`config.mk`:
```
export PLATFORM = ihp-sg13g2
export DESIGN_NAME = serial_sub_ctrl
export DESIGN_NICKNAME = d
export VERILOG_FILES = /design/src/rtl/serial_sub_ctrl.sv
export SDC_FILE = /design/constraint.sdc
export NUM_CORES = 1
export LEC_CHECK = 0
export BUFFER_PORTS_ARGS = -buffer_cell sg13g2_buf_2
export CORE_UTILIZATION = 35
export CTS_BUF_LIST = sg13g2_buf_4 sg13g2_buf_8 sg13g2_buf_16
export DETAILED_ROUTE_END_ITERATION = 16
export RECOVER_POWER = 100
export SLEW_MARGIN = 20
export SYNTH_ARGS = -nofsm -noshare
export SYNTH_HDL_FRONTEND = slang
export SYNTH_SLANG_ARGS = --single-unit
```
`constraint.sdc`:
```
create_clock -name clk -period 0.8 [get_ports clk]
set_input_delay 0.08 -clock clk [delete_from_list [all_inputs] [get_ports clk]]
set_output_delay 0.08 -clock clk [all_outputs]
set_load 0.01 [all_outputs]
```
`src/rtl/serial_sub_ctrl.sv`:
```
// rtl/serial_sub_ctrl.sv - bit-serial LSB-first subtractor with IDLE/RUN/DONE control
module serial_sub_ctrl #(
    parameter int WIDTH = 8
) (
    input  logic             clk,
    input  logic             rst_n,
    input  logic             start,
    input  logic [WIDTH-1:0] a,
    input  logic [WIDTH-1:0] b,
    output logic             busy,
    output logic             done,
    output logic [WIDTH-1:0] diff,
    output logic             borrow_out
);

    localparam int CW = $clog2(WIDTH);
    localparam logic [CW-1:0] CNT_LAST = CW'(WIDTH - 1);

    typedef enum logic [1:0] {
        IDLE = 2'd0,
        RUN  = 2'd1,
        DONE = 2'd2
    } state_t;

    state_t           state_q, state_d;
    logic [WIDTH-1:0] a_sr_q, a_sr_d;
    logic [WIDTH-1:0] b_sr_q, b_sr_d;
    logic             bin_q, bin_d;
    logic [CW-1:0]    cnt_q, cnt_d;
    logic [WIDTH-1:0] diff_q, diff_d;
    logic             borrow_q, borrow_d;

    // one-bit subtract cell as two cascaded half subtractors
    logic ai, bi, hs1_d, hs1_b, hs2_b, cell_d, cell_bout;

    always_comb begin
        ai        = a_sr_q[0];
        bi        = b_sr_q[0];
        hs1_d     = ai ^ bi;
        hs1_b     = ~ai & bi;
        cell_d    = hs1_d ^ bin_q;
        hs2_b     = ~hs1_d & bin_q;
        cell_bout = hs1_b | hs2_b;
    end

    always_comb begin
        state_d  = state_q;
        a_sr_d   = a_sr_q;
        b_sr_d   = b_sr_q;
        bin_d    = bin_q;
        cnt_d    = cnt_q;
        diff_d   = diff_q;
        borrow_d = borrow_q;
        case (state_q)
            IDLE: begin
                if (start) begin
                    a_sr_d  = a;
                    b_sr_d  = b;
                    bin_d   = 1'b0;
                    cnt_d   = '0;
                    state_d = RUN;
                end
            end
            RUN: begin
                // result bits fill the minuend register from the top as its bits drain out the bottom
                a_sr_d = {cell_d, a_sr_q[WIDTH-1:1]};
                b_sr_d = {1'b0, b_sr_q[WIDTH-1:1]};
                bin_d  = cell_bout;
                if (cnt_q == CNT_LAST) begin
                    diff_d   = {cell_d, a_sr_q[WIDTH-1:1]};
                    borrow_d = cell_bout;
                    state_d  = DONE;
                end else begin
                    cnt_d = cnt_q + CW'(1);
                end
            end
            DONE: begin
                state_d = IDLE;
            end
            default: begin
                state_d = IDLE;
            end
        endcase
    end

    always_ff @(posedge clk or negedge rst_n) begin
        if (!rst_n) begin
            state_q  <= IDLE;
            a_sr_q   <= '0;
            b_sr_q   <= '0;
            bin_q    <= 1'b0;
            cnt_q    <= '0;
            diff_q   <= '0;
            borrow_q <= 1'b0;
        end else begin
            state_q  <= state_d;
            a_sr_q   <= a_sr_d;
            b_sr_q   <= b_sr_d;
            bin_q    <= bin_d;
            cnt_q    <= cnt_d;
            diff_q   <= diff_d;
            borrow_q <= borrow_d;
        end
    end

    assign busy       = (state_q == RUN);
    assign done       = (state_q == DONE);
    assign diff       = diff_q;
    assign borrow_out = borrow_q;

endmodule

```
==> results of run 1 <==
## metrics by stage
step                      power, mW  utilization (%)
final                          7.30             47.4
after global routing           7.74             47.4
after CTS                      7.07             45.7
after detailed placement       6.03             42.6
after global placement         5.93             42.6
after floorplan                5.28                -
## cell usage after synthesis (2+ instances only)
library cell / instances / area (um^2)
nor2_2: 2 / 21.8
mux2_1: 32 / 581
inv_1: 6 / 32.7
nor2b_1: 3 / 27.2
buf_1: 2 / 14.5
nand2b_1: 2 / 18.1
nor2_1: 2 / 14.5
o21ai_1: 11 / 99.8
dfrbpq_1: 31 / 1520
or2_1: 3 / 27.2
buf_8: 3 / 70.8
nand2_1: 4 / 29.0
a21o_1: 3 / 38.1
a22oi_1: 3 / 32.5
a21oi_1: 4 / 36.3
## metal layers
metal / GRT usage [%] / vias up
Metal4: 0.307 / 0
Metal2: 11.2 / 491
Metal5: 0 / -
Metal3: 7.67 / 14
Metal1: - / 585
## path summary, 6_finish.rpt
check | start | to | depth (start not counted)
setup / recovery | state_q[1]$_DFFE_PN0P_ | diff[4]$_DFFE_PN0P_ | 4
hold / removal | a[7] | a_sr_q[7]$_DFFE_PN0P_ | 3
setup reg to reg | state_q[1]$_DFFE_PN0P_ | diff[4]$_DFFE_PN0P_ | 4
hold reg to reg | b_sr_q[1]$_DFFE_PN0P_ | b_sr_q[1]$_DFFE_PN0P_ | 2
max in group asynchronous | rst_n | cnt_q[0]$_DFFE_PN0P_ | 2
min in group asynchronous | rst_n | cnt_q[2]$_DFFE_PN0P_ | 1
## critical path, cell delays in order (launching register included)
cell	delay [ps]
dfrbpq_2	190
nand2b_2	140
or2_2	190
buf_8	100
mux2_1	130
## sequential cells by signal, indices dropped and copies added (netlist names)
register,count
state_q,2
bin_q,1
b_sr_q,8
a_sr_q,8
diff,8
borrow_out,1
cnt_q,3
## cell families (layout without fill, tap and decap cells)
kind of cell | count (synthesis) | in the layout
muxes | 32 | 32
AOI/OAI and AO/OA | 22 | 22
DFF | 31 | 31
buffers and inverters | 13 | 83
and+or+nand+nor | 21 | 21
xor gates and xnor gates | 2 | 2
## power breakdown
| part | internal, mW | switching (mW) |
|---|---|---|
| Clock | 0.437 | 0.392 |
| Sequential | 3.19 | 0.288 |
| Combinational | 1.84 | 1.16 |
| Total | 5.46 | 1.84 |
## cell type report
type	count	area, um^2
inverter	7	50.8
timing repair buffer	60	640
multi-input combinational	77	1040
fill	426	3800
clock inverter	7	38.1
clock buffer	9	131
sequential	31	1530
## repair_timing
action / 4_1_cts / 5_1_grt
gates resized for setup: 4 / 15
setup buffers: 4 / 8
pin swaps: 0 / 7
endpoints found under the hold margin: 0 / 0
setup endpoints to repair: 23 / 27
==> results_dict.tcl, run 1 <==
set metrics [dict create \
    fin_crit_sh_pct 108 \
    period_needed_ps 867 \
    synth_comb_area_leader "multiplexers" \
    place_ws_ps -35.2 \
    wl_metal4_um 91 \
    drv_fanout 0 \
    drtIter0Drc 47 \
    rsz0062_at_grt "yes" \
    drcViolationCount 0 \
    cts_tree "done" \
    syn-instance-count 121 \
    worst_slack_ps -66.7 \
    synth_fp_nets 140 \
    holdWs_ps 87.5 \
    grt_overflow 0 \
    ys.flop_type "dfrbpq_1" \
    max_freq_ghz 1.15 \
    dpl-instance-area_um2 3080 \
    post_synth_num_cell_types 25 \
    dp_hpwl_mm 3.59 \
    syn-cell-area_um2 2680 \
    syn_area_per_cell_um2 22.2 \
    nNetsFinal 205 \
    max-slew-margin-rel_pct 90.3 \
    insertion_delay_ps 220 \
    final_common_cell "mux2_1" \
    finalWeightedCongestion 0.484 \
    violations "negative setup slack" \
    top_layer "Metal4" \
    vias_per_cell 5.71 \
    crit_required_ps 900 \
    grt_usage_pct 4.69 \
    synth.yosys.seq_area_share_pct 56.6 \
    critical_path_class "flip-flop to flip-flop" \
    num_tap_cells 0 \
    clk_pin_slew_ps 40 \
    finalClockSkew_ps 9.23 \
    cts_root_buf "buf_4" \
    chipHeight_um 123 \
    num_vias 1090 \
    cts-hold-fix-buffers 0 \
    grt_max_degree 9 \
    power_density_nw_per_um2 2130 \
    setup_viol 21 \
    drt-total-wl_mm 5.06 \
    grt_pass1_wl_mm 7.72 \
    drv_slew 0 \
    synth-simple-area-share_pct 7.24 \
    yosys_warnings 1 \
    dr.pass1.iters 4 \
    cts_max_level 3 \
    finalHoldViolCount 0 \
    std_cell_rows 22 \
    reg2reg_slack_ps -70 \
    dp.cells 163 \
    cp_data_arrival_time_ps 960 \
    finalSetupTns_ps -988 \
    io-pin-count 30 \
    hp-class "input pin to flip-flop" \
    cts_inserted_buffers 9 \
    syn2layout_area_growth_pct 27.6 \
    layout_common_cells "mux2_1 (32), buf_1 (30), dfrbpq_1 (27)" \
    grt_pass1_vias 1159 \
    max_cap_violations 0 \
    yosys.area_share.xor_xnor_pct 1.08 \
    peakVddDrop_v 0.0184 \
    cts_sinks 31 \
    startpoint_type "flip-flop" \
    final_cell_count_no_fill 191 \
    cp_max_fo 7 \
    initial_core_util_pct 37.1 \
    worst_setup_path_end_kind "flip-flop" \
    cts_max_path_buffers 2 \
    drive_above_1_share_pct 27.2 \
    worst_pin_slew_ps 243 \
    fin_area_um2 3420 \
    n_antenna_cell 0 \
    antenna_found_initial 0 \
    die_area_um2 15000 \
    wire_per_inst_um 26.5 \
    leakagePower_nw 262 \
    core_um2 7220 \
    synthMuxAreaShare_pct 21.7 \
    status "finished, violations left" \
    routed-wl-metal3_mm 2.14 \
    port_buffers 29 \
    wl_metal2_mm 2.83 \
    die_x_um 123 \
    ant_nets 0 \
    yosys_register_bits 31 \
    synth-compound-area-share_pct 8.25 \
]
Note: power is estimated with default switching activity, not from simulation.
==> run 2: changes to the inputs <==
- clock period: 0.8 -> 0.85 ns (I/O delays scaled with it)
==> run 2 against run 1 <==
Against the previous run: the flow still finishes with violations (negative setup slack); die area did not move; maximum frequency fell by 2.1%; register-to-register slack improved by 30 ps; non-clock buffer count fell by 6; combinational power fell by 14%; worst setup slack improved by 32 ps; clock skew fell by 5.0 ps; flip-flop and latch count did not move; final cell count fell by 3.1%; power fell by 9.3%; largest power group unchanged; highest routed layer unchanged.
==> results_dict.tcl, run 2 (same netlist as run 1, synthesis figures left out) <==
set metrics [dict create \
    cts_max_level 3 \
    syn2layout_area_growth_pct 24.6 \
    r2r-start "state_q[1]$_DFFE_PN0P_" \
    cp_max_fo 4 \
    final_cell_count_no_fill 185 \
    cts_sinks 31 \
    path_buf_inv 2 \
    cp_data_arrival_time_ps 990 \
    dp_hpwl_mm 3.69 \
    wire_per_inst_um 25.2 \
    reg2reg_slack_ps -30 \
    grt_pass1_wl_mm 7.57 \
    io-pin-count 30 \
    critical_path_class "flip-flop to flip-flop" \
    cts_tree "done" \
    worst_pin_slew_ps 239 \
    power_density_nw_per_um2 1980 \
    leakagePower_nw 265 \
    cts_inserted_buffers 9 \
    finalPower_mw 6.62 \
    cts_root_buf "buf_4" \
    dr.pass1.iters 4 \
    status "finished, violations left" \
    std_cell_rows 22 \
    cp_slowest_cell "dfrbpq_2" \
    grt_usage_pct 4.60 \
    port_buffers 29 \
    vias_per_cell 5.89 \
    ant_nets 0 \
    regArea_um2 1520 \
    num_tap_cells 0 \
    final_common_cell "mux2_1" \
    path_delay_family "multiplexers" \
    drv_fanout 0 \
    r2r_cells 5 \
    num_vias 1089 \
    drcViolationCount 0 \
    core_um2 7220 \
    finalSetupTns_ps -276 \
    worst_slack_ps -34.9 \
    setup_viol 18 \
    r2r_end "b_sr_q[0]$_DFFE_PN0P_" \
    layout_common_cells "mux2_1 (32), dfrbpq_1 (30), buf_1 (25)" \
    worst_setup_path_end_kind "flip-flop" \
    rsz0062_at_grt "yes" \
    startpoint_type "flip-flop" \
    finalWeightedCongestion 0.487 \
    drtIter0Drc 56 \
    cts_max_path_buffers 2 \
    die_x_um 123 \
    multi_input_area_um2 1030 \
    die_area_um2 15000 \
    drv_slew 0 \
    finalHoldViolCount 0 \
    drt-total-wl_mm 4.67 \
    fin_crit_sh_pct 104 \
    hp-class "input pin to async pin" \
    path_cells "nand2b_2 -> buf_8 -> buf_8 -> mux2_1 -> mux2_1" \
    initial_core_util_pct 37.1 \
    chipHeight_um 123 \
    antenna_found_initial 0 \
    peakVddDrop_v 0.0150 \
    clk_pin_slew_ps 40 \
    dpl-instance-area_um2 3050 \
    n_antenna_cell 0 \
    drive_above_1_share_pct 24.9 \
    max_freq_ghz 1.13 \
    fin_area_um2 3340 \
    dp.cells 165 \
    grt_pass1_vias 1182 \
    grt_overflow 0 \
    insertion_delay_ps 220 \
    crit_required_ps 950 \
    nNetsFinal 199 \
    max_cap_violations 0 \
    grt_max_degree 9 \
    cts-hold-fix-buffers 0 \
    fill_cells 431 \
    finalClockSkew_ps 4.28 \
    slowest_delay_ps 200 \
    holdWs_ps 77.3 \
    violations "negative setup slack" \
    max-slew-margin-rel_pct 90.5 \
    period_needed_ps 885 \
]
run 2: cell count changes in the layout (fill, tap and decap cells not counted), sizes merged:
cell / delta
buf: -6
run 2: cell type report:
cell class                      instances  share of cell area (%)
Clock buffer                            9                    3.91
Multi-Input combinational cell         77                    30.8
Timing Repair Buffer                   54                    16.9
Clock inverter                          7                    1.14
Sequential cell                        31                    45.5
Inverter                                7                    1.74
run 2: where the power goes:
part / total (mW) / switching [mW] / internal, mW
clock: 0.774 / 0.362 / 0.411
sequential: 3.28 / 0.283 / 2.99
combinational: 2.57 / 1.01 / 1.56
run 2: worst max path at each step:
stage                                 from                endpoint  slack, ps  cells after the start
global placement    state_q[1]$_DFFE_PN0P_  borrow_out$_DFFE_PN0P_         10                      5
detailed placement  state_q[1]$_DFFE_PN0P_  borrow_out$_DFFE_PN0P_         20                      5
finish              state_q[1]$_DFFE_PN0P_   b_sr_q[0]$_DFFE_PN0P_        -30                      5
global route        state_q[1]$_DFFE_PN0P_  borrow_out$_DFFE_PN0P_        -70                      5
floorplan           state_q[1]$_DFFE_PN0P_  borrow_out$_DFFE_PN0P_        -10                      6
CTS                 state_q[1]$_DFFE_PN0P_     diff[2]$_DFFE_PN0P_        -30                      4
run 2: what timing repair did:
action | 4_1_cts | 5_1_grt
setup buffers | 1 | 3
endpoints found under the setup margin | 2 | 24
resized for setup | 13 | 3
pin swaps | 0 | 3
run 2: routing by layer:
metal	wire length [um]	share of wire, %	GRT usage [%]
Metal2	2390	51	10.6
Metal3	2210	47	8.09
Metal4	73	1.6	0
Metal5	0	0	0
run 2: per-stage QoR:
stage                     util [%]  worst slack (ps)
after CTS                     46.1             -32.1
final                         46.2             -34.9
after global routing          46.2             -69.4
after global placement        42.2              12.6
after floorplan                  -             -12.4
after detailed placement      42.2              21.7
==> run 3: changes to the inputs <==
- CORE_ASPECT_RATIO: default -> 0.7
==> run 3 against run 2 <==
Against the previous run: the flow still finishes with violations (negative setup slack); critical path depth down 1; global-route usage up 0.29 points; core utilization down 1.8 points; clock power up 0.9%; first-iteration DRC count down 41%; largest cell class unchanged; maximum frequency up 3.2%; highest routed layer unchanged; flip-flop and latch count unchanged; combinational power up 2%.
==> results_dict.tcl, run 3 (same netlist as run 1, synthesis figures left out) <==
set metrics [dict create \
    chipHeight_um 108 \
    finalWeightedCongestion 0.471 \
    cts_sinks 31 \
    fin_util_pct 44.4 \
    cts_root_buf "buf_4" \
    cp_slowest_cell "dfrbpq_2" \
    die_x_um 140 \
    cp_max_fo 7 \
    grt_overflow 0 \
    fin_crit_sh_pct 101 \
    io-pin-count 30 \
    insertion_delay_ps 220 \
    num_tap_cells 0 \
    grt_pass1_wl_mm 7.91 \
    max_cap_violations 0 \
    initial_core_util_pct 35.8 \
    finalHoldViolCount 0 \
    final_cell_count_no_fill 184 \
    dp.cells 163 \
    drv_slew 0 \
    crit_required_ps 950 \
    setup_viol 4 \
    startpoint_type "flip-flop" \
    holdWs_ps 75.5 \
    cts_max_level 3 \
    die_area_um2 15100 \
    worst_setup_path_end_kind "flip-flop" \
    drtIter0Drc 33 \
    leakagePower_nw 279 \
    dp_hpwl_mm 3.80 \
    dpl-instance-area_um2 3050 \
    grt_usage_pct 4.88 \
    cp_data_arrival_time_ps 960 \
    vias_per_cell 5.88 \
    critical_path_class "flip-flop to flip-flop" \
    layout_common_cells "mux2_1 (32), dfrbpq_1 (30), buf_1 (24)" \
    num_vias 1082 \
    hp-class "input pin to flip-flop" \
    status "finished, violations left" \
    ant_nets 0 \
    drive_above_1_share_pct 25.0 \
    peakVddDrop_v 0.00931 \
    std_cell_rows 19 \
    place_ws_ps -25.0 \
    path_cells "nand2b_2 -> or2_2 -> buf_8 -> mux2_1" \
    drcViolationCount 0 \
    worst_slack_ps -7.54 \
    n_antenna_cell 0 \
    wire_per_inst_um 26.9 \
    power_density_nw_per_um2 2010 \
    drv_fanout 0 \
    routed-wl-metal3_mm 2.29 \
    cts_max_path_buffers 2 \
    cts_inserted_buffers 9 \
    fin_area_um2 3320 \
    cts_tree "done" \
    violations "negative setup slack" \
    port_buffers 29 \
    finalClockSkew_ps 5.92 \
    core_um2 7480 \
    wl_metal2_mm 2.60 \
    clk_pin_slew_ps 40 \
    drt-total-wl_mm 4.95 \
    wl_metal4_um 65 \
    syn2layout_area_growth_pct 23.9 \
    rsz0062_at_grt "yes" \
    worst_pin_slew_ps 247 \
    period_needed_ps 858 \
    max-slew-margin-rel_pct 90.1 \
    slowest_delay_ps 190 \
    dr.pass1.iters 4 \
    max_freq_ghz 1.17 \
    final_common_cell "mux2_1" \
    grt_pass1_vias 1202 \
    nNetsFinal 198 \
    grt_max_degree 9 \
    antenna_found_initial 0 \
]
[run 3: worst max-delay path: cells and delay by family (launching register included)]
kind / cells / cell delay, ps
multiplexers: 1 / 130
AND/OR/NAND/NOR: 2 / 320
buffers and inverters: 1 / 100
flip-flops: 1 / 190
[run 3: path summary, 6_finish.rpt]
check,from,slack (ps),cells after the start,endpoint
worst min register to register,b_sr_q[1]$_DFFE_PN0P_,300,2,b_sr_q[1]$_DFFE_PN0P_
min in group asynchronous,rst_n,150,1,b_sr_q[4]$_DFFE_PN0P_
worst max-delay path,state_q[1]$_DFFE_PN0P_,-8,4,diff[6]$_DFFE_PN0P_
max in group asynchronous,rst_n,390,2,cnt_q[2]$_DFFE_PN0P_
worst min-delay path,b[7],80,3,b_sr_q[7]$_DFFE_PN0P_
worst max register to register,state_q[1]$_DFFE_PN0P_,-8,4,diff[6]$_DFFE_PN0P_
[run 3: metrics by stage]
| step | setup TNS (ps) | power (mW) |
|---|---|---|
| after CTS | -64.6 | 6.60 |
| final | -14.8 | 6.69 |
| after floorplan | -12.4 | 4.95 |
| after global routing | -604 | 7.07 |
| after detailed placement | -82.4 | 5.65 |
| after global placement | 0 | 5.54 |
[run 3: power by group]
group | switching (mW) | internal, mW
combinational | 1.03 | 1.59
sequential | 0.291 | 2.99
clock | 0.369 | 0.411
[run 3: layer usage]
metal   part of all wire [%]  global-route usage (%)
Metal2                    52                    11.7
Metal3                    46                    8.24
Metal4                   1.3                       0
Metal5                     0                       0
[run 3: timing repair]
item	CTS	global route
pin swaps	1	1
hold buffers	0	0
cloned	0	0
setup buffers	3	2
gates resized for setup	6	7
endpoints found under the setup margin	13	24
[run 3: area by class of cell]
type                            count  area, um^2
Sequential cell                    31        1520
Timing Repair Buffer               53         546
Clock inverter                      7        38.1
Multi-Input combinational cell     77        1030
Inverter                            7        56.2
Clock buffer                        9         131
Fill cell                         459        4160
